This run uses the IHP SG13G2 PDK with a modified .lib file. The gates' delay, capacitance and power values were changed, so the results differ from those of the original IHP SG13G2. The other PDK files (.lef, .gds, wire RC) are unchanged.

**config.mk**
```make
export PLATFORM = ihp-sg13g2
export DESIGN_NAME = cvm300_sensor_emulator_flat
export DESIGN_NICKNAME = d
export VERILOG_FILES = /design/src/rtl/cvm300_sensor_emulator_if.sv /design/src/rtl/cvm300_sensor_emulator.sv /design/src/flat_wrapper.sv
export SDC_FILE = /design/constraint.sdc
export NUM_CORES = 1
export LEC_CHECK = 0
export ABC_AREA = 1
export ABC_CLOCK_PERIOD_IN_PS = 2800
export BUFFER_PORTS_ARGS = -buffer_cell sg13g2_buf_1
export CAP_MARGIN = 20
export CORE_ASPECT_RATIO = 0.7
export CORE_MARGIN = 18
export CORE_UTILIZATION = 45
export CTS_BUF_LIST = sg13g2_buf_4 sg13g2_buf_8
export DETAILED_ROUTE_END_ITERATION = 10
export LIB_FILES = /design/modified/sg13g2_stdcell_typ_1p20V_25C.lib
export PLACE_DENSITY = 0.64
export SYNTH_ARGS = -nofsm -noshare
export SYNTH_HDL_FRONTEND = slang
export SYNTH_SLANG_ARGS = --single-unit
```
**constraint.sdc**
```tcl
create_clock -name CVM_Clk -period 2.8 [get_ports CVM_Clk]
set_clock_uncertainty 0.2 [all_clocks]
set_input_delay 0.28 -clock CVM_Clk [delete_from_list [all_inputs] [get_ports CVM_Clk]]
set_output_delay 0.28 -clock CVM_Clk [all_outputs]
set_load 0.02 [all_outputs]
```
**src/rtl/cvm300_sensor_emulator_if.sv**
```systemverilog
// Bundle of the CVM300 parallel pixel port plus the frame control/status
// signals exchanged between the capture logic and the sensor emulator.
// master: capture side (requests frames, chooses pattern).
// slave : sensor emulator (produces Line_valid/Data_valid/D and status).
interface cvm300_sensor_emulator_if;
    logic        FRAME_REQ;
    logic [1:0]  pattern_sel;
    logic [9:0]  const_val;
    logic [9:0]  box_x;
    logic [9:0]  box_y;
    logic        CVM300_Line_valid;
    logic        CVM300_Data_valid;
    logic [9:0]  CVM300_D;
    logic        frame_busy;
    logic        frame_done;
    logic        req_overrun;
    logic [15:0] frame_cnt;

    modport master (
        output FRAME_REQ, pattern_sel, const_val, box_x, box_y,
        input  CVM300_Line_valid, CVM300_Data_valid, CVM300_D,
        input  frame_busy, frame_done, req_overrun, frame_cnt
    );

    modport slave (
        input  FRAME_REQ, pattern_sel, const_val, box_x, box_y,
        output CVM300_Line_valid, CVM300_Data_valid, CVM300_D,
        output frame_busy, frame_done, req_overrun, frame_cnt
    );
endinterface

```
**src/rtl/cvm300_sensor_emulator.sv**
```systemverilog
// CVM300 image sensor emulator: answers a FRAME_REQ rising edge with one
// frame of Line_valid/Data_valid/D traffic carrying a synthetic pattern
// (ramp, checkerboard, constant, or a movable bright box on a dark field).
module cvm300_sensor_emulator #(
    parameter int H_ACTIVE   = 648,
    parameter int V_LINES    = 488,
    parameter int H_BLANK    = 16,
    parameter int FOT_CYCLES = 64,
    parameter int BOX_SIZE   = 32
) (
    input logic                    CVM_Clk,
    input logic                    reset,
    cvm300_sensor_emulator_if.slave bus
);

    localparam logic [10:0] X_LAST   = 11'(H_ACTIVE - 1);
    localparam logic [10:0] Y_LAST   = 11'(V_LINES - 1);
    localparam logic [15:0] FOT_LAST = 16'(FOT_CYCLES - 1);
    localparam logic [15:0] HB_LAST  = 16'(H_BLANK - 1);
    localparam logic [10:0] BOX_W    = 11'(BOX_SIZE);

    typedef enum logic [2:0] {
        S_IDLE,
        S_FOT,
        S_LINE,
        S_HBLANK,
        S_DONE
    } state_t;

    state_t      state;
    state_t      state_n;
    logic        req_q;
    logic        rise;
    logic [15:0] cnt_p0;
    logic [10:0] x_p0;
    logic [10:0] y_p0;
    logic [1:0]  sel_cfg;
    logic [9:0]  cval_cfg;
    logic [9:0]  bx_cfg;
    logic [9:0]  by_cfg;
    logic        vld_p1;
    logic [9:0]  d_p1;
    logic [15:0] frame_cnt;
    logic        overrun;

    // Pixel value for column px / row py. Box bounds are widened to 11 bits
    // so a box near the right/bottom edge is clipped instead of wrapping.
    function automatic logic [9:0] pixel_fn(
        input logic [1:0]  sel,
        input logic [10:0] px,
        input logic [10:0] py,
        input logic [9:0]  fc,
        input logic [9:0]  cval,
        input logic [9:0]  bx,
        input logic [9:0]  by
    );
        logic [10:0] bx_w;
        logic [10:0] by_w;
        logic        in_box;
        bx_w   = {1'b0, bx};
        by_w   = {1'b0, by};
        in_box = (px >= bx_w) && (px < bx_w + BOX_W) &&
                 (py >= by_w) && (py < by_w + BOX_W);
        case (sel)
            2'd0:    pixel_fn = px[9:0] + py[9:0] + fc;
            2'd1:    pixel_fn = (px[3] ^ py[3]) ? 10'h3FF : 10'h000;
            2'd2:    pixel_fn = cval;
            default: pixel_fn = in_box ? 10'h3FF : 10'h040;
        endcase
    endfunction

    assign rise = bus.FRAME_REQ & ~req_q;

    // Register FRAME_REQ once for edge detection.
    always_ff @(posedge CVM_Clk) begin
        if (reset) req_q <= 1'b0;
        else       req_q <= bus.FRAME_REQ;
    end

    // Capture the pattern configuration at frame start; it holds for the whole frame.
    always_ff @(posedge CVM_Clk) begin
        if (state == S_IDLE && rise) begin
            sel_cfg  <= bus.pattern_sel;
            cval_cfg <= bus.const_val;
            bx_cfg   <= bus.box_x;
            by_cfg   <= bus.box_y;
        end
    end

    // Frame sequencer state register.
    always_ff @(posedge CVM_Clk) begin
        if (reset) state <= S_IDLE;
        else       state <= state_n;
    end

    // Frame sequencer next-state logic.
    always_comb begin
        state_n = state;
        case (state)
            S_IDLE:   if (rise) state_n = S_FOT;
            S_FOT:    if (cnt_p0 == FOT_LAST) state_n = S_LINE;
            S_LINE:   if (x_p0 == X_LAST) state_n = S_HBLANK;
            S_HBLANK: if (cnt_p0 == HB_LAST) state_n = (y_p0 == Y_LAST) ? S_DONE : S_LINE;
            S_DONE:   state_n = S_IDLE;
            default:  state_n = S_IDLE;
        endcase
    end

    // Stage p0: cycle counter (FOT / HBLANK) and pixel position.
    always_ff @(posedge CVM_Clk) begin
        if (reset) begin
            cnt_p0 <= '0;
            x_p0   <= '0;
            y_p0   <= '0;
        end else begin
            case (state)
                S_FOT: begin
                    cnt_p0 <= (cnt_p0 == FOT_LAST) ? 16'd0 : cnt_p0 + 16'd1;
                end
                S_LINE: begin
                    if (x_p0 != X_LAST) x_p0 <= x_p0 + 11'd1;
                end
                S_HBLANK: begin
                    if (cnt_p0 == HB_LAST) begin
                        cnt_p0 <= '0;
                        x_p0   <= '0;
                        if (y_p0 != Y_LAST) y_p0 <= y_p0 + 11'd1;
                    end else begin
                        cnt_p0 <= cnt_p0 + 16'd1;
                    end
                end
                default: begin
                    cnt_p0 <= '0;
                    x_p0   <= '0;
                    y_p0   <= '0;
                end
            endcase
        end
    end

    // Frame counter advances as the sequencer enters DONE; sticky overrun flag.
    always_ff @(posedge CVM_Clk) begin
        if (reset) begin
            frame_cnt <= '0;
            overrun   <= 1'b0;
        end else begin
            if (state == S_HBLANK && state_n == S_DONE) frame_cnt <= frame_cnt + 16'd1;
            if (rise && state != S_IDLE) overrun <= 1'b1;
        end
    end

    // Stage p1: registered pixel port, D forced to zero outside active pixels.
    always_ff @(posedge CVM_Clk) begin
        if (reset) begin
            vld_p1 <= 1'b0;
            d_p1   <= '0;
        end else begin
            vld_p1 <= (state == S_LINE);
            d_p1   <= (state == S_LINE) ?
                      pixel_fn(sel_cfg, x_p0, y_p0, frame_cnt[9:0], cval_cfg, bx_cfg, by_cfg) :
                      10'd0;
        end
    end

    assign bus.CVM300_Line_valid = vld_p1;
    assign bus.CVM300_Data_valid = vld_p1;
    assign bus.CVM300_D          = d_p1;
    assign bus.frame_busy        = (state == S_FOT) || (state == S_LINE) || (state == S_HBLANK);
    assign bus.frame_done        = (state == S_DONE);
    assign bus.req_overrun       = overrun;
    assign bus.frame_cnt         = frame_cnt;

endmodule

```
**src/flat_wrapper.sv**
```systemverilog
// flat-port wrapper written by rule: the top's interface ports become plain ports
module cvm300_sensor_emulator_flat 
#(
    parameter int H_ACTIVE   = 648,
    parameter int V_LINES    = 488,
    parameter int H_BLANK    = 16,
    parameter int FOT_CYCLES = 64,
    parameter int BOX_SIZE   = 32
)
  (CVM_Clk, reset, bus_FRAME_REQ, bus_pattern_sel, bus_const_val, bus_box_x, bus_box_y, bus_CVM300_Line_valid, bus_CVM300_Data_valid, bus_CVM300_D, bus_frame_busy, bus_frame_done, bus_req_overrun, bus_frame_cnt);
  cvm300_sensor_emulator_if bus_i ();
  input logic CVM_Clk;
  input logic reset;
  input wire logic [$bits(bus_i.FRAME_REQ)-1:0] bus_FRAME_REQ;
  input wire logic [$bits(bus_i.pattern_sel)-1:0] bus_pattern_sel;
  input wire logic [$bits(bus_i.const_val)-1:0] bus_const_val;
  input wire logic [$bits(bus_i.box_x)-1:0] bus_box_x;
  input wire logic [$bits(bus_i.box_y)-1:0] bus_box_y;
  output wire logic [$bits(bus_i.CVM300_Line_valid)-1:0] bus_CVM300_Line_valid;
  output wire logic [$bits(bus_i.CVM300_Data_valid)-1:0] bus_CVM300_Data_valid;
  output wire logic [$bits(bus_i.CVM300_D)-1:0] bus_CVM300_D;
  output wire logic [$bits(bus_i.frame_busy)-1:0] bus_frame_busy;
  output wire logic [$bits(bus_i.frame_done)-1:0] bus_frame_done;
  output wire logic [$bits(bus_i.req_overrun)-1:0] bus_req_overrun;
  output wire logic [$bits(bus_i.frame_cnt)-1:0] bus_frame_cnt;
  assign bus_i.FRAME_REQ = bus_FRAME_REQ;
  assign bus_i.pattern_sel = bus_pattern_sel;
  assign bus_i.const_val = bus_const_val;
  assign bus_i.box_x = bus_box_x;
  assign bus_i.box_y = bus_box_y;
  assign bus_CVM300_Line_valid = bus_i.CVM300_Line_valid;
  assign bus_CVM300_Data_valid = bus_i.CVM300_Data_valid;
  assign bus_CVM300_D = bus_i.CVM300_D;
  assign bus_frame_busy = bus_i.frame_busy;
  assign bus_frame_done = bus_i.frame_done;
  assign bus_req_overrun = bus_i.req_overrun;
  assign bus_frame_cnt = bus_i.frame_cnt;
  cvm300_sensor_emulator #(.H_ACTIVE(H_ACTIVE), .V_LINES(V_LINES), .H_BLANK(H_BLANK), .FOT_CYCLES(FOT_CYCLES), .BOX_SIZE(BOX_SIZE)) u_core (.CVM_Clk(CVM_Clk), .reset(reset), .bus(bus_i));
endmodule
```
**ihp-sg13g2_excerpts/config.mk**
```make
# Excerpt of ihp-sg13g2/config.mk
# A value set with ?= is a default, which the design's own settings replace.
export DONT_USE_CELLS += \
sg13g2_lgcp_1 \
sg13g2_sighold \
sg13g2_slgcp_1 \
sg13g2_dfrbp_2
export IO_PLACER_V ?= Metal2
export IO_PLACER_H ?= Metal3
export MIN_ROUTING_LAYER    ?= Metal2
export MAX_ROUTING_LAYER    ?= Metal5
```
**ihp-sg13g2_excerpts/tech.lef**
```lef
# Excerpt of ihp-sg13g2/lef/sg13g2_tech.lef
LAYER Metal2
  TYPE ROUTING ;
  DIRECTION VERTICAL ;
  PITCH 0.48 ;
  WIDTH 0.20 ;
END Metal2
LAYER Metal3
  TYPE ROUTING ;
  DIRECTION HORIZONTAL ;
  PITCH 0.42 ;
  WIDTH 0.20 ;
END Metal3
LAYER Metal4
  TYPE ROUTING ;
  DIRECTION VERTICAL ;
  PITCH 0.48 ;
  WIDTH 0.20 ;
END Metal4
LAYER Metal5
  TYPE ROUTING ;
  DIRECTION HORIZONTAL ;
  PITCH 0.42 ;
  WIDTH 0.20 ;
END Metal5
# Excerpt of ihp-sg13g2/lef/sg13g2_stdcell.lef
SITE CoreSite
  CLASS CORE ;
  SIZE 0.48 BY 3.78 ;
END CoreSite
```
**ihp-sg13g2_excerpts/setRC.tcl**
```tcl
# Excerpt of ihp-sg13g2/setRC.tcl
# Resistance in kohm and capacitance in pF, per um of wire. Final timing uses extracted values instead.
set_layer_rc -layer Metal2 -resistance 2.53519E-03 -capacitance 1.69121E-04
set_layer_rc -layer Metal3 -resistance 1.54329E-03 -capacitance 1.82832E-04
set_layer_rc -layer Metal4 -resistance 6.31424E-04 -capacitance 1.66454E-04
set_layer_rc -layer Metal5 -resistance 6.84051E-04 -capacitance 8.57431E-05
set_wire_rc -signal -resistance 2.07259E-03 -capacitance 1.73072E-04
set_wire_rc -clock -resistance 2.48603E-03 -capacitance 1.44812E-04
```
**ihp-sg13g2_excerpts/modified/cells.lib**
```liberty
/* modified .lib (not the original values) */
/* An excerpt, not the whole library; the values are the modified ones that the flow read. It holds,
   for a selection of cell families, the type with the most instances after synthesis of the first
   run. It also covers part of the worst setup path after layout of the first run. Some of that
   path's arcs have their delay table, with only the index points near the path's slews and loads.
   Further tables are examples, with their first few index points only. Everything else is left out.
   */
/* /design/modified/sg13g2_stdcell_typ_1p20V_25C.lib (modified) */
library (sg13g2_stdcell_typ_1p20V_25C) {
  delay_model : table_lookup;
  capacitive_load_unit (1,pf);
  leakage_power_unit : "1pW";
  time_unit : "1ns";
  voltage_unit : "1V";
  input_threshold_pct_fall : 50;
  input_threshold_pct_rise : 50;
  nom_voltage : 1.2;
  output_threshold_pct_fall : 50;
  output_threshold_pct_rise : 50;
  slew_lower_threshold_pct_fall : 20;
  slew_lower_threshold_pct_rise : 20;
  slew_upper_threshold_pct_fall : 80;
  slew_upper_threshold_pct_rise : 80;
  power_lut_template (POWER_7x7ds1) {
    variable_1 : input_transition_time;
    variable_2 : total_output_net_capacitance;
  }
  lu_table_template (TIMING_DELAY_7x7ds1) {
    variable_1 : input_net_transition;
    variable_2 : total_output_net_capacitance;
  }
  power_lut_template (passive_POWER_7x1ds1) {
    variable_1 : input_transition_time;
  }
  cell (sg13g2_a21oi_1) {
    area : 9.072;
    cell_leakage_power : 131.649;
    pin (Y) {
      direction : "output";
      function : "!((A1*A2)+B1)";
      timing () {
        related_pin : "A1";
        timing_sense : negative_unate;
        timing_type : combinational;
        cell_rise (TIMING_DELAY_7x7ds1) {
          index_1 ("0.0186, 0.0966");
          index_2 ("0.001, 0.0234, 0.039");
          values ( \
            "0.0591069, 0.225166, 0.338607", \
            "0.0915362, 0.266064, 0.38004" \
          );
        }
      }
      internal_power () {
        related_pin : "B1";
        rise_power (POWER_7x7ds1) {
          index_1 ("0.0186, 0.0966");
          index_2 ("0.001, 0.0234, 0.039");
          values ( \
            "0.00182997, 0.00219508, 0.0021614", \
            "0.00178146, 0.00199201, 0.0020312" \
          );
        }
      }
    }
    pin (A1) {
      direction : "input";
      capacitance : 0.00370712;
    }
    pin (A2) {
      direction : "input";
      capacitance : 0.00375087;
    }
    pin (B1) {
      direction : "input";
      capacitance : 0.0035403;
    }
  }
  cell (sg13g2_and2_1) {
    area : 9.072;
    cell_leakage_power : 148.619;
    pin (X) {
      direction : "output";
      function : "(A*B)";
    }
    pin (A) {
      direction : "input";
      capacitance : 0.00269511;
    }
    pin (B) {
      direction : "input";
      capacitance : 0.00268829;
    }
  }
  cell (sg13g2_and2_2) {
    area : 10.8864;
    pin (X) {
      direction : "output";
      function : "(A*B)";
      timing () {
        related_pin : "A";
        timing_sense : positive_unate;
        timing_type : combinational;
        cell_rise (TIMING_DELAY_7x7ds1) {
          index_1 ("0.0186, 0.0966, 0.174");
          index_2 ("0.001, 0.0468");
          values ( \
            "0.089468, 0.174299", \
            "0.129102, 0.21485", \
            "0.157469, 0.245293" \
          );
        }
      }
    }
    pin (A) {
      direction : "input";
      capacitance : 0.00269096;
    }
    pin (B) {
      direction : "input";
      capacitance : 0.00270641;
    }
  }
  cell (sg13g2_buf_1) {
    area : 7.2576;
    cell_leakage_power : 114.73;
    pin (X) {
      direction : "output";
      function : "A";
    }
    pin (A) {
      direction : "input";
      capacitance : 0.00289714;
    }
  }
  cell (sg13g2_buf_8) {
    area : 23.5872;
    pin (X) {
      direction : "output";
      function : "A";
      timing () {
        related_pin : "A";
        timing_sense : positive_unate;
        timing_type : combinational;
        cell_rise (TIMING_DELAY_7x7ds1) {
          index_1 ("0.0966, 0.174");
          index_2 ("0.001, 0.1872");
          values ( \
            "0.103046, 0.184465", \
            "0.130104, 0.213682" \
          );
        }
      }
    }
    pin (A) {
      direction : "input";
      capacitance : 0.0109642;
    }
  }
  cell (sg13g2_dfrbpq_1) {
    area : 48.9888;
    cell_leakage_power : 627.935;
    pin (Q) {
      direction : "output";
      function : "IQ";
    }
    pin (CLK) {
      direction : "input";
      capacitance : 0.00407143;
      internal_power () {
        rise_power (passive_POWER_7x1ds1) {
          index_1 ("0.0186, 0.0966");
          values ( \
            "0.0107154, 0.0103407" \
          );
        }
      }
    }
    pin (D) {
      direction : "input";
      capacitance : 0.00208684;
    }
    pin (RESET_B) {
      direction : "input";
      capacitance : 0.00747739;
    }
    ff (IQ,IQN) {
      clear : "RESET_B'";
      clocked_on : "CLK";
      next_state : "D";
    }
  }
  cell (sg13g2_dfrbpq_2) {
    area : 50.8032;
    pin (Q) {
      direction : "output";
      function : "IQ";
      timing () {
        related_pin : "CLK";
        timing_sense : non_unate;
        timing_type : rising_edge;
        cell_rise (TIMING_DELAY_7x7ds1) {
          index_1 ("0.0186, 0.0966");
          index_2 ("0.001, 0.0468");
          values ( \
            "0.23782, 0.339728", \
            "0.29114, 0.393035" \
          );
        }
      }
    }
    pin (CLK) {
      direction : "input";
      capacitance : 0.00408522;
    }
    pin (D) {
      direction : "input";
      capacitance : 0.00209222;
    }
    pin (RESET_B) {
      direction : "input";
      capacitance : 0.00754216;
    }
    ff (IQ,IQN) {
      clear : "RESET_B'";
      clocked_on : "CLK";
      next_state : "D";
    }
  }
  cell (sg13g2_inv_1) {
    area : 5.4432;
    cell_leakage_power : 90.0946;
    pin (Y) {
      direction : "output";
      function : "!(A)";
    }
    pin (A) {
      direction : "input";
      capacitance : 0.00329757;
    }
  }
  cell (sg13g2_inv_2) {
    area : 7.2576;
    pin (Y) {
      direction : "output";
      function : "!(A)";
      timing () {
        related_pin : "A";
        timing_sense : negative_unate;
        timing_type : combinational;
        cell_fall (TIMING_DELAY_7x7ds1) {
          index_1 ("0.0966, 0.174");
          index_2 ("0.001, 0.0468");
          values ( \
            "0.0492741, 0.168839", \
            "0.0618656, 0.217714" \
          );
        }
      }
    }
    pin (A) {
      direction : "input";
      capacitance : 0.00652611;
    }
  }
  cell (sg13g2_mux2_1) {
    area : 18.144;
    cell_leakage_power : 335.021;
    pin (X) {
      direction : "output";
      function : "(!S*A0)+(S*A1)";
      timing () {
        related_pin : "A0";
        timing_sense : positive_unate;
        timing_type : combinational;
        cell_rise (TIMING_DELAY_7x7ds1) {
          index_1 ("0.0186, 0.0966, 0.174");
          index_2 ("0.001, 0.0234");
          values ( \
            "0.106535, 0.201764", \
            "0.154424, 0.250102", \
            "0.187012, 0.283894" \
          );
        }
      }
    }
    pin (A0) {
      direction : "input";
      capacitance : 0.00278055;
    }
    pin (A1) {
      direction : "input";
      capacitance : 0.00288461;
    }
    pin (S) {
      direction : "input";
      capacitance : 0.00505031;
    }
  }
  cell (sg13g2_nand2_1) {
    area : 7.2576;
    cell_leakage_power : 87.7452;
    pin (Y) {
      direction : "output";
      function : "!(A*B)";
      internal_power () {
        related_pin : "B";
        rise_power (POWER_7x7ds1) {
          index_1 ("0.0186, 0.0966, 0.174");
          index_2 ("0.001, 0.0234");
          values ( \
            "0.00205242, 0.00220766", \
            "0.00189191, 0.00206443", \
            "0.00201432, 0.00199954" \
          );
        }
      }
    }
    pin (A) {
      direction : "input";
      capacitance : 0.00363627;
    }
    pin (B) {
      direction : "input";
      capacitance : 0.00375243;
    }
  }
  cell (sg13g2_nand2_2) {
    area : 10.8864;
    pin (Y) {
      direction : "output";
      function : "!(A*B)";
      timing () {
        related_pin : "A";
        timing_sense : negative_unate;
        timing_type : combinational;
        cell_fall (TIMING_DELAY_7x7ds1) {
          index_1 ("0.0186, 0.0966");
          index_2 ("0.001, 0.0468");
          values ( \
            "0.0327556, 0.151615", \
            "0.0574238, 0.200464" \
          );
        }
      }
    }
    pin (A) {
      direction : "input";
      capacitance : 0.00704544;
    }
    pin (B) {
      direction : "input";
      capacitance : 0.00719854;
    }
  }
  cell (sg13g2_nor2_1) {
    area : 7.2576;
    cell_leakage_power : 167.505;
    pin (Y) {
      direction : "output";
      function : "!(A+B)";
    }
    pin (A) {
      direction : "input";
      capacitance : 0.00301027;
    }
    pin (B) {
      direction : "input";
      capacitance : 0.00288987;
    }
  }
  cell (sg13g2_nor2_2) {
    area : 10.8864;
    pin (Y) {
      direction : "output";
      function : "!(A+B)";
      timing () {
        related_pin : "B";
        timing_sense : negative_unate;
        timing_type : combinational;
        cell_fall (TIMING_DELAY_7x7ds1) {
          index_1 ("0.0186, 0.0966");
          index_2 ("0.001, 0.0234");
          values ( \
            "0.0310186, 0.0747483", \
            "0.0606543, 0.136668" \
          );
        }
      }
    }
    pin (A) {
      direction : "input";
      capacitance : 0.00574529;
    }
    pin (B) {
      direction : "input";
      capacitance : 0.00554828;
    }
  }
  cell (sg13g2_o21ai_1) {
    area : 9.072;
    cell_leakage_power : 215.288;
    pin (Y) {
      direction : "output";
      function : "!((A1+A2)*B1)";
      timing () {
        related_pin : "A1";
        timing_sense : negative_unate;
        timing_type : combinational;
        cell_rise (TIMING_DELAY_7x7ds1) {
          index_1 ("0.0186, 0.0966, 0.174");
          index_2 ("0.001, 0.0234, 0.039");
          values ( \
            "0.104941, 0.351094, 0.519645", \
            "0.149697, 0.40197, 0.570965", \
            "0.178798, 0.445511, 0.615124" \
          );
        }
      }
    }
    pin (A1) {
      direction : "input";
      capacitance : 0.00472017;
    }
    pin (A2) {
      direction : "input";
      capacitance : 0.00467684;
    }
    pin (B1) {
      direction : "input";
      capacitance : 0.00449348;
    }
  }
  cell (sg13g2_or2_1) {
    area : 9.072;
    cell_leakage_power : 150.512;
    pin (X) {
      direction : "output";
      function : "(A+B)";
      timing () {
        related_pin : "A";
        timing_sense : positive_unate;
        timing_type : combinational;
        cell_rise (TIMING_DELAY_7x7ds1) {
          index_1 ("0.0186, 0.0966");
          index_2 ("0.001, 0.0234");
          values ( \
            "0.0552394, 0.119894", \
            "0.0916598, 0.156827" \
          );
        }
      }
    }
    pin (A) {
      direction : "input";
      capacitance : 0.00241938;
    }
    pin (B) {
      direction : "input";
      capacitance : 0.00225118;
    }
  }
  cell (sg13g2_tiehi) {
    area : 7.2576;
    cell_leakage_power : 76.6473;
    pin (L_HI) {
      direction : "output";
      function : "1";
    }
  }
  cell (sg13g2_xnor2_1) {
    area : 14.5152;
    cell_leakage_power : 290.203;
    pin (Y) {
      direction : "output";
      function : "!(A^B)";
      timing () {
        related_pin : "A";
        timing_sense : non_unate;
        timing_type : combinational;
        cell_rise (TIMING_DELAY_7x7ds1) {
          index_1 ("0.0186, 0.0966, 0.174");
          index_2 ("0.001, 0.0234, 0.039");
          values ( \
            "0.0805062, 0.275894, 0.408994", \
            "0.121268, 0.323503, 0.457141", \
            "0.14659, 0.364623, 0.499416" \
          );
        }
      }
    }
    pin (A) {
      direction : "input";
      capacitance : 0.00803916;
    }
    pin (B) {
      direction : "input";
      capacitance : 0.00727628;
    }
  }
}
```
# results with the modified .lib
# ---- Use of the excerpt's cells after synthesis of the first run
# cell n total_area_um2
set synth_cell_usage {}
lappend synth_cell_usage {nand2_1 124 899.9}
lappend synth_cell_usage {dfrbpq_1 102 4996.9}
lappend synth_cell_usage {inv_1 89 484.4}
lappend synth_cell_usage {a21oi_1 80 725.8}
lappend synth_cell_usage {nor2_1 77 558.8}
lappend synth_cell_usage {o21ai_1 27 244.9}
lappend synth_cell_usage {nor2_2 20 217.7}
lappend synth_cell_usage {xnor2_1 19 275.8}
lappend synth_cell_usage {mux2_1 15 272.2}
lappend synth_cell_usage {buf_1 12 87.1}
lappend synth_cell_usage {or2_1 9 81.6}
lappend synth_cell_usage {and2_1 8 72.6}
lappend synth_cell_usage {inv_2 7 50.8}
lappend synth_cell_usage {nand2_2 5 54.4}
lappend synth_cell_usage {and2_2 4 43.5}
lappend synth_cell_usage {buf_8 1 23.6}
lappend synth_cell_usage {tiehi 1 7.3}
lappend synth_cell_usage {{other types (18)} 153 1617.4}
lappend synth_cell_usage {total 753 10714.8}

# ---- Slew, load and delay along the final worst setup path of the first run
# Extracted parasitics: loads include the wires, and delays are computed at the effective capacitance, not at the whole load.
dict set report layout_path_start {
  path_type {flip-flop to flip-flop}
  launch_clock_arrival_ns 0.2825
}
# cell pins edges wire_delay_in_ns input_slew_ns load_pF cell_delay_ns
set layout_path_arcs {}
lappend layout_path_arcs {dfrbpq_2 {CLK -> Q} {rise -> rise} 0.0000 0.0425 0.0307 0.3200}
lappend layout_path_arcs {inv_8 {A -> Y} {rise -> fall} 0.0003 0.1039 0.0098 0.0519}
lappend layout_path_arcs {nor2_2 {A -> Y} {fall -> rise} 0.0001 0.0342 0.0105 0.1148}
lappend layout_path_arcs {inv_2 {A -> Y} {rise -> fall} 0.0001 0.0969 0.0097 0.0720}
lappend layout_path_arcs {nor2_2 {A -> Y} {fall -> rise} 0.0000 0.0477 0.0157 0.1471}
lappend layout_path_arcs {inv_2 {A -> Y} {rise -> fall} 0.0003 0.1406 0.0135 0.0947}
lappend layout_path_arcs {nor3_2 {C -> Y} {fall -> rise} 0.0002 0.0660 0.0122 0.1757}
lappend layout_path_arcs {nand3_1 {B -> Y} {rise -> fall} 0.0002 0.1978 0.0095 0.1906}
lappend layout_path_arcs {nor2_2 {B -> Y} {fall -> rise} 0.0001 0.1377 0.0139 0.1719}
lappend layout_path_arcs {buf_8 {A -> X} {rise -> rise} 0.0002 0.1423 0.0568 0.1434}
lappend layout_path_arcs {inv_16 {A -> Y} {rise -> fall} 0.0008 0.0490 0.0113 0.0388}
lappend layout_path_arcs {nor3_2 {C -> Y} {fall -> rise} 0.0001 0.0217 0.0085 0.1276}
lappend layout_path_arcs {and2_2 {A -> X} {rise -> rise} 0.0001 0.1444 0.0075 0.1590}
lappend layout_path_arcs {and2_2 {A -> X} {rise -> rise} 0.0001 0.0417 0.0075 0.1132}
lappend layout_path_arcs {and2_2 {A -> X} {rise -> rise} 0.0000 0.0398 0.0074 0.1122}
lappend layout_path_arcs {and2_2 {A -> X} {rise -> rise} 0.0000 0.0396 0.0167 0.1293}
lappend layout_path_arcs {and3_2 {A -> X} {rise -> rise} 0.0001 0.0571 0.0180 0.1766}
lappend layout_path_arcs {nand2_2 {A -> Y} {rise -> fall} 0.0002 0.0689 0.0113 0.0788}
lappend layout_path_arcs {nand2_2 {A -> Y} {fall -> rise} 0.0001 0.0912 0.0106 0.0664}
lappend layout_path_arcs {nor2_2 {B -> Y} {rise -> fall} 0.0002 0.0777 0.0025 0.0581}
dict set report layout_capture {
  arrival_ns 2.8276
  t_required_ns 2.7150
  slack_ns -0.1127
}

# results with the modified .lib
==> impl_metrics.csv, run 1 <==
group,metric,value,unit
outcome,status,"finished with violations",
outcome,failed_checks,"fanout limit, setup timing",
global_routing,grt.overflow.total,0,
detailed_routing,drt-vias-per-instance,5.319,
timing,fin_crit,2.913,ns
timing,setup_viol,9,
global_routing,grtUsageTotal,0.08712,
power,power_density,231.7,nW/um2
setup_path,critical_path.cell_chain,"inv_8, nor2_2, inv_2, nor2_2, inv_2, nor3_2, nand3_1, nor2_2, buf_8, inv_16, nor3_2, and2_2, and2_2, and2_2, and2_2, and3_2, nand2_2, nand2_2, nor2_2",
logic_synthesis,synthesis.area_per_instance,14.23,um2
global_routing,grt_pass1_wl,36780,um
setup_path,cp.required,2.71,ns
finish,final_cells,1127,
power,p_leak,804.0,nW
placed_design,placed_cell_area,12580,um2
setup_path,worstPathMaxFanout,4,
logic_synthesis,yosys.area.top_type_share,0.4664,
floorplanning,die_w,220.4,um
cts,cts_tree,"done",
timing,period_share,1.040,
cts,clkLatencyLatePin,0.29,ns
setup_path,worst_setup_path_end_kind,"register",
timing,fmax,343.3,MHz
setup_path,critPathMaxStageDelay,0.32,ns
floorplanning,fp.coreArea,22930,um2
timing,timing.slew.headroom,0.7129,
global_routing,first_global_vias,5870,
logic_synthesis,yosysWarnings,1,
finish,utilization,0.6122,
setup_path,worstPathArrival,2.83,ns
detailed_routing,wl,23760,um
cts,cts-root-buf,"buf_8",
finish,drive_above_1_share,0.1278,
floorplanning,die_h,165.1,um
placed_design,place.gp.congestion,0.4854,
hold_path,hp-class,"in2reg",
finish,diodes,0,
floorplanning,dieArea,36400,um2
run,maxCapViolations,0,
cts,h-tree-depth,4,
logic_synthesis,synthTopCellsByArea,"dfrbpq_1 (47%), nand2_1 (8.4%), a21oi_1 (6.8%)",
timing,hold_viol,0,
logic_synthesis,yosysUniqueCellTypes,35,
finish,area_delta_synth_final,31.00,%
floorplanning,tap-cell-count,0,
global_routing,antenna_found_initial,0,
detailed_routing,drt_first_pass_iters,5,
detailed_routing,wl_per_cell,21.08,um
detailed_routing,drcViolationCount,0,
logic_synthesis,synth.largest_area_cell,"dfrbpq_1",
logic_synthesis,ys_seq_area_frac,0.4664,
timing,drv_fanout,1,
cts,cts.sinks,102,
setup_path,worstSetupPathType,"reg2reg",
finish,final_cell_mix,"buf_1 (244), nand2_1 (111), tiehi (102)",
finish,n_fill_cell,1266,
logic_synthesis,synth-seq-cells,102,
placed_design,dp_slack,-0.07051,ns
detailed_routing,vias,5994,
floorplanning,io_pins,66,
timing,slew_viol_final,0,
setup_path,cpMaxStageDelayCell,"dfrbpq_2",
placed_design,io_buffer_count,65,
logic_synthesis,syn_area,10720,um2
timing,worstMarginPinSlew,0.7199,ns
cts,ctsLongestPathBuffers,2,
power,ir_worst_vdd,6.521,mV
timing,setup_ws,-0.1127,ns
floorplanning,start_util,0.4673,
placed_design,hpwl,17850,um
finish,nNetsFinal,1149,
logic_synthesis,post_synth_inst_count,753,
setup_path,cp-start-kind,"register",
finish,layout_commonest_cell,"buf_1",
cts,path_clk_slew,0.04,ns
placed_design,dp.cells,1008,
global_routing,grt_max_degree,17,
floorplanning,rows,33,
timing,rsz0062_at_grt,"yes",
cts,cts_made_buffers,17,
detailed_routing,antenna_left,0,
detailed_routing,drt_iter0_drc,361,
finish,design_area,14040,um2
[Yosys cell counts]
cell type and instances:
buf_8 1, mux2_1 15, a22oi_1 28, xor2_1 7, inv_1 89, nand4_1 7
nand2b_1 22, inv_4 1, nor2_2 20, nor3_2 6, buf_1 12, and2_1 8
or2_1 9, dfrbpq_1 102, nor4_1 1, and3_1 2, a21oi_1 80, nor3_1 27
o21ai_1 27, nor2_1 77, xnor2_1 19, tiehi 1, inv_8 1, nand2_1 124
nor4_2 1, a21o_1 2, and3_2 1, buf_2 3, inv_16 1, nand2_2 5
nor2b_1 10, inv_2 7, a221oi_1 3, nand3_1 30, and2_2 4
[routing by layer]
metal,track usage,up-vias,wire (um)
Metal1,-,3177,-
Metal2,0.2118,2584,11940
Metal3,0.1430,225,10680
Metal4,0.001991,8,1100
Metal5,0,-,38
[timing repair]
action                                  4_1_cts  5_1_grt
setup buffers                                54       45
hold endpoints to repair                      0        1
resized for setup                            15       50
pin swaps                                    16       32
endpoints found under the setup margin       11       37
hold buffers                                  0        1
[worst paths after layout]
check	startpoint	to	slack, ns	cells after the start
max	u_core.y_p0[0]$_SDFFE_PP0P_	u_core.bus.frame_cnt[8]$_SDFFE_PP0P_	-0.11	19
min	bus_box_x[0]	u_core.bx_cfg[0]$_DFFE_PP_	0.04	2
max reg2reg	u_core.y_p0[0]$_SDFFE_PP0P_	u_core.bus.frame_cnt[8]$_SDFFE_PP0P_	-0.11	19
min reg2reg	u_core.bus.req_overrun$_SDFFE_PP0P_	u_core.bus.req_overrun$_SDFFE_PP0P_	0.23	2
[power by group]
part | internal (mW) | total (mW) | switching (mW)
combinational | 0.104 | 0.296 | 0.192
sequential | 2.00 | 2.04 | 0.0434
clock | 0.430 | 0.915 | 0.484
[registers in the layout, summed over array words and instances, names as in the netlist]
register	flops
u_core.cnt_p0	16
u_core.sel_cfg	2
u_core.bus.CVM300_Data_valid	1
u_core.x_p0	11
u_core.bx_cfg	10
u_core.cval_cfg	10
u_core.by_cfg	10
u_core.bus.CVM300_D	10
u_core.bus.req_overrun	1
u_core.req_q	1
u_core.bus.frame_cnt	16
u_core.state	3
u_core.y_p0	11
[worst max-delay path, delay by kind of cell (launching register included)]
family                 cells  cell delay, ns
buffers and inverters      5            0.39
DFF                        1            0.32
and+or+nand+nor           14            1.83
[final cells by class]
class / count / area [um2] / area share
Clock buffer: 27 / 546.1 / 0.03890
Clock inverter: 5 / 27.22 / 0.001939
Sequential cell: 102 / 5008 / 0.3567
Tie cell: 102 / 740.3 / 0.05273
Timing Repair Buffer: 257 / 1927 / 0.1373
Multi-Input combinational cell: 535 / 5162 / 0.3677
Inverter: 99 / 627.8 / 0.04472
[stage by stage]
| stage | TNS (ns) | total power [mW] | hold slack [ns] |
|---|---|---|---|
| 2_1_floorplan | -0.02220 | 2.260 | 0.2130 |
| 6_report | -0.5946 | 3.252 | 0.03911 |
| 3_3_place_gp | 0 | 2.330 | 0.2185 |
| 3_5_place_dp | -0.3091 | 2.344 | 0.2269 |
| 5_1_grt | -3.975 | 3.370 | 0.002379 |
| 4_1_cts | -0.1825 | 3.256 | 0.01014 |
[cells by family after synthesis]
logic type,share of synthesized area
buffers and inverters,0.06875
other,0.0006773
xor gates and xnor gates,0.03522
AOI/OAI and AO/OA,0.1254
DFF,0.4664
and+or+nand+nor,0.2782
muxes,0.02540
No activity file was read; power rests on OpenSTA's default activity.
==> run 2: changes to the inputs <==
Settings changed: PLACE_DENSITY 0.64 to 0.67.
# results with the modified .lib
==> impl_metrics.csv, run 2 (synthesis results as in run 1) <==
group,metric,value,unit
timing,fin_crit,3.114,ns
finish,n_fill_cell,1281,
global_routing,grt_pass1_wl,36010,um
detailed_routing,drt-vias-per-instance,5.260,
timing,fmax,321.2,MHz
detailed_routing,drt_first_pass_iters,5,
detailed_routing,wl,23070,um
timing,period_share,1.112,
floorplanning,start_util,0.4673,
global_routing,grt_max_degree,17,
timing,finalSetupTns,-1.451,ns
power,p_leak,796.0,nW
finish,utilization,0.6122,
outcome,failed_checks,"fanout limit, setup timing",
floorplanning,rows,33,
timing,drv_fanout,1,
setup_path,cp-start-kind,"register",
setup_path,cp_num_buf_inv,6,
cts,path_clk_slew,0.05,ns
cts,ctsLongestPathBuffers,2,
setup_path,worstPathMaxFanout,4,
cts,cts-root-buf,"buf_8",
setup_path,critical_path.cell_chain,"inv_8, nor2_2, inv_2, nor2_2, buf_2, inv_4, nor3_2, nand3_1, nor2_2, buf_8, inv_16, nor3_2, and2_2, and2_2, and2_2, and2_2, and2_1, nor2_2, nor3_2",
timing,slew_viol_final,0,
timing,setup_ws,-0.3136,ns
finish,final_cell_mix,"buf_1 (235), nand2_1 (111), tiehi (102)",
timing,timing.slew.headroom,0.7941,
outcome,status,"finished with violations",
finish,nNetsFinal,1147,
hold_path,hp-class,"in2reg",
global_routing,grt.overflow.total,0,
floorplanning,io_pins,66,
timing,hold_viol,0,
floorplanning,dieArea,36400,um2
placed_design,dp.cells,1007,
global_routing,first_global_vias,6004,
detailed_routing,drcViolationCount,0,
placed_design,io_buffer_count,65,
cts,cts_made_buffers,17,
placed_design,place.gp.congestion,0.4805,
setup_path,worstSetupPathType,"reg2reg",
floorplanning,die_w,220.4,um
detailed_routing,vias,5918,
setup_path,worstPathArrival,3.00,ns
floorplanning,tap-cell-count,0,
finish,design_area,14040,um2
cts,h-tree-depth,4,
timing,rsz0062_at_grt,"yes",
setup_path,cp.required,2.69,ns
setup_path,cp_top_family,"simple AND/OR/NAND/NOR gates",
timing,worstMarginPinSlew,0.5163,ns
placed_design,placed_cell_area,12570,um2
power,power_density,231.8,nW/um2
detailed_routing,antenna_left,0,
finish,diodes,0,
detailed_routing,wl_per_cell,20.50,um
finish,final_cells,1125,
finish,area_delta_synth_final,31.02,%
placed_design,dp_slack,-0.1277,ns
timing,hold_slack,0.04078,ns
floorplanning,die_h,165.1,um
power,ir_worst_vdd,5.845,mV
detailed_routing,drt_iter0_drc,366,
finish,drive_above_1_share,0.1324,
setup_path,cpMaxStageDelayCell,"dfrbpq_2",
setup_path,critPathMaxStageDelay,0.32,ns
run,maxCapViolations,0,
placed_design,hpwl,17120,um
power,totalPowerFinal,3.255,mW
global_routing,grtUsageTotal,0.08583,
setup_path,worst_setup_path_end_kind,"register",
cts,cts_tree,"done",
global_routing,antenna_found_initial,0,
cts,cts.sinks,102,
finish,largestRegisters,"u_core.bus.frame_cnt: 16 flops, u_core.cnt_p0: 16 flops",
cts,clkLatencyLatePin,0.29,ns
timing,setup_viol,10,
floorplanning,fp.coreArea,22930,um2
finish,layout_commonest_cell,"buf_1",
==> run 2: cell count changes in the layout (fill, tap and decap cells not counted), sizes merged <==
cell  previous run  this run
buf            283       281
==> run 2: final timing paths <==
path / from / end / slack (ns) / depth (start not counted)
hold / removal: bus_const_val[5] / u_core.cval_cfg[5]$_DFFE_PP_ / 0.04 / 2
hold reg to reg: u_core.bus.req_overrun$_SDFFE_PP0P_ / u_core.bus.req_overrun$_SDFFE_PP0P_ / 0.23 / 2
setup / recovery: u_core.y_p0[0]$_SDFFE_PP0P_ / u_core.bus.frame_cnt[7]$_SDFFE_PP0P_ / -0.31 / 19
setup reg to reg: u_core.y_p0[0]$_SDFFE_PP0P_ / u_core.bus.frame_cnt[7]$_SDFFE_PP0P_ / -0.31 / 19
==> run 2: repair_timing <==
item	in CTS	in global routing
setup buffers	51	46
setup endpoints to repair	7	35
pin swaps	4	26
gates resized for setup	2	69
endpoints found under the hold margin	1	0
hold buffers	1	0
==> run 2: power by group <==
| group | switching, mW | total, mW | internal (mW) |
|---|---|---|---|
| clock | 0.495 | 0.926 | 0.430 |
| combinational | 0.185 | 0.285 | 0.100 |
| sequential | 0.0451 | 2.04 | 2.00 |
==> run 2: final cells by class <==
class | instances | area [um2] | area share
clock inverter | 5 | 27.22 | 0.001938
clock buffer | 27 | 546.1 | 0.03890
sequential | 102 | 5011 | 0.3569
timing repair buffer | 255 | 1929 | 0.1374
inverter | 99 | 615.1 | 0.04381
tie | 102 | 740.3 | 0.05273
multi-input combinational | 535 | 5171 | 0.3683
==> run 2: per-layer routing <==
metal	routed length, um	track usage	vias up	share of wire
Metal1	-	-	3172	-
Metal5	0	0	-	0
Metal3	11070	0.1516	132	0.48
Metal2	11270	0.1953	2614	0.49
Metal4	723	0.001120	0	0.031
==> run 3: changes to the inputs <==
Settings changed: CORE_ASPECT_RATIO 0.7 to 1.4, SETUP_SLACK_MARGIN set to 0.5.
# results with the modified .lib
==> impl_metrics.csv, run 3 (synthesis results as in run 1) <==
group,metric,value,unit
timing,fin_crit,3.047,ns
detailed_routing,wl_per_cell,21.70,um
floorplanning,die_h,218.6,um
detailed_routing,drt-vias-per-instance,5.428,
setup_path,cp_common_cell,"nor2_2",
detailed_routing,drt_iter0_drc,454,
setup_path,worstSetupPathType,"reg2reg",
setup_path,worst_setup_path_end_kind,"register",
timing,finalSetupTns,-3.162,ns
timing,hold_viol,0,
setup_path,critPathMaxStageDelay,0.31,ns
floorplanning,fp.coreArea,23600,um2
finish,nNetsFinal,1292,
power,p_leak,750.3,nW
finish,layout_commonest_cell,"buf_1",
placed_design,placed_cell_area,12660,um2
finish,design_area,15910,um2
finish,area_delta_synth_final,48.44,%
setup_path,cpMaxStageDelayCell,"dfrbpq_2",
timing,slew_viol_final,0,
cts,cts-root-buf,"buf_8",
placed_design,hpwl,17160,um
finish,diodes,0,
placed_design,place.gp.congestion,0.4962,
timing,setup_viol,21,
floorplanning,tap-cell-count,0,
timing,timing.slew.headroom,0.8365,
setup_path,cp_top_family,"simple AND/OR/NAND/NOR gates",
setup_path,cp_num_buf_inv,10,
outcome,failed_checks,"fanout limit, setup timing",
placed_design,io_buffer_count,65,
timing,fmax,328.2,MHz
hold_path,hp-class,"in2reg",
cts,path_clk_slew,0.05,ns
timing,setup_ws,-0.2469,ns
cts,cts_made_buffers,17,
timing,period_share,1.088,
cts,clkLatencyLatePin,0.29,ns
detailed_routing,vias,6893,
global_routing,antenna_found_initial,0,
floorplanning,io_pins,66,
global_routing,grtUsageTotal,0.09409,
power,power_density,207.2,nW/um2
setup_path,worstPathArrival,2.96,ns
power,ir_worst_vdd,7.179,mV
setup_path,critical_path.cell_chain,"inv_4, nor2_2, inv_2, nor2_2, inv_2, buf_1, buf_2, nor2_2, buf_1, inv_2, nor2_2, inv_2, nor2_2, inv_2, nor2_2, inv_2, nor2_2, nand2_2, nor2_2, o21ai_1, nand2_1, o21ai_1",
finish,n_fill_cell,1160,
setup_path,cp-start-kind,"register",
cts,cts.sinks,102,
floorplanning,start_util,0.4540,
detailed_routing,drt_first_pass_iters,5,
finish,largestRegisters,"u_core.bus.frame_cnt: 16 flops, u_core.cnt_p0: 16 flops",
global_routing,first_global_vias,6161,
timing,drv_fanout,1,
timing,hold_slack,0.03900,ns
finish,drive_above_1_share,0.2669,
detailed_routing,drcViolationCount,0,
detailed_routing,antenna_left,0,
cts,h-tree-depth,4,
floorplanning,rows,48,
global_routing,grt_max_degree,17,
setup_path,worstPathMaxFanout,3,
cts,cts_tree,"done",
finish,final_cell_mix,"buf_1 (302), tiehi (102), dfrbpq_1 (86)",
global_routing,grt_pass1_wl,38940,um
floorplanning,die_w,166.4,um
cts,ctsLongestPathBuffers,2,
floorplanning,dieArea,36380,um2
detailed_routing,wl,27560,um
setup_path,cp.required,2.71,ns
timing,worstMarginPinSlew,0.4101,ns
run,maxCapViolations,0,
outcome,status,"finished with violations",
global_routing,grt.overflow.total,0,
timing,rsz0062_at_grt,"yes",
## run 3: final timing paths
check	startpoint	endpoint	slack, ns	cells after the start
min	bus_box_x[5]	u_core.bx_cfg[5]$_DFFE_PP_	0.04	3
max	u_core.y_p0[1]$_SDFFE_PP0P_	u_core.y_p0[10]$_SDFFE_PP0P_	-0.25	22
max reg2reg	u_core.y_p0[1]$_SDFFE_PP0P_	u_core.y_p0[10]$_SDFFE_PP0P_	-0.25	22
min reg2reg	u_core.bus.req_overrun$_SDFFE_PP0P_	u_core.bus.req_overrun$_SDFFE_PP0P_	0.24	2
## run 3: stage by stage
step / power (mW) / util / instances / setup slack (ns)
2_1_floorplan: 2.262 / - / 854 / -0.01855
3_3_place_gp: 2.345 / 0.5364 / 1007 / 0.05775
3_5_place_dp: 2.350 / 0.5364 / 1007 / -0.006275
4_1_cts: 3.282 / 0.6265 / 1227 / 0.03482
5_1_grt: 3.412 / 0.6740 / 1270 / -0.4704
6_report: 3.295 / 0.6740 / 1270 / -0.2469
## run 3: repair_timing
action | 4_1_cts | 5_1_grt
hold buffers | 1 | 0
setup endpoints to repair | 51 | 61
setup buffers | 187 | 43
cloned | 0 | 0
resized for setup | 48 | 197
endpoints found under the hold margin | 1 | 0
pin swaps | 38 | 76
## run 3: worst register-to-register path: stages (launching register included)
cell and delay (ns):
dfrbpq_2 0.31, inv_4 0.06, nor2_2 0.13, inv_2 0.08, nor2_2 0.13, inv_2 0.08
buf_1 0.08, buf_2 0.09, nor2_2 0.10, buf_1 0.12, inv_2 0.07, nor2_2 0.12
inv_2 0.08, nor2_2 0.14, inv_2 0.08, nor2_2 0.12, inv_2 0.10, nor2_2 0.13
nand2_2 0.12, nor2_2 0.14, o21ai_1 0.14, nand2_1 0.11, o21ai_1 0.12
## run 3: layout make-up
class | instances | area [um2] | area share
multi-input cells | 535 | 5576 | 0.3505
flip-flops and latches | 102 | 5026 | 0.3160
repair buffers | 400 | 3340 | 0.2100
tie cells | 102 | 740.3 | 0.04654
inverters | 99 | 651.4 | 0.04095
clock buffers | 27 | 546.1 | 0.03433
clock inverters | 5 | 27.22 | 0.001711
## run 3: power by group
group          total, mW  switching, mW  internal (mW)
registers           2.04         0.0428           2.00
clock network      0.921          0.490          0.430
logic              0.332          0.214          0.118
total               3.30          0.747           2.55
## run 3: per-layer routing
metal,global-route usage,share of wire,wire [um]
Metal3,0.1244,0.35,9768
Metal5,0,0.0025,69
Metal4,0.007779,0.11,2909
Metal2,0.2630,0.54,14810
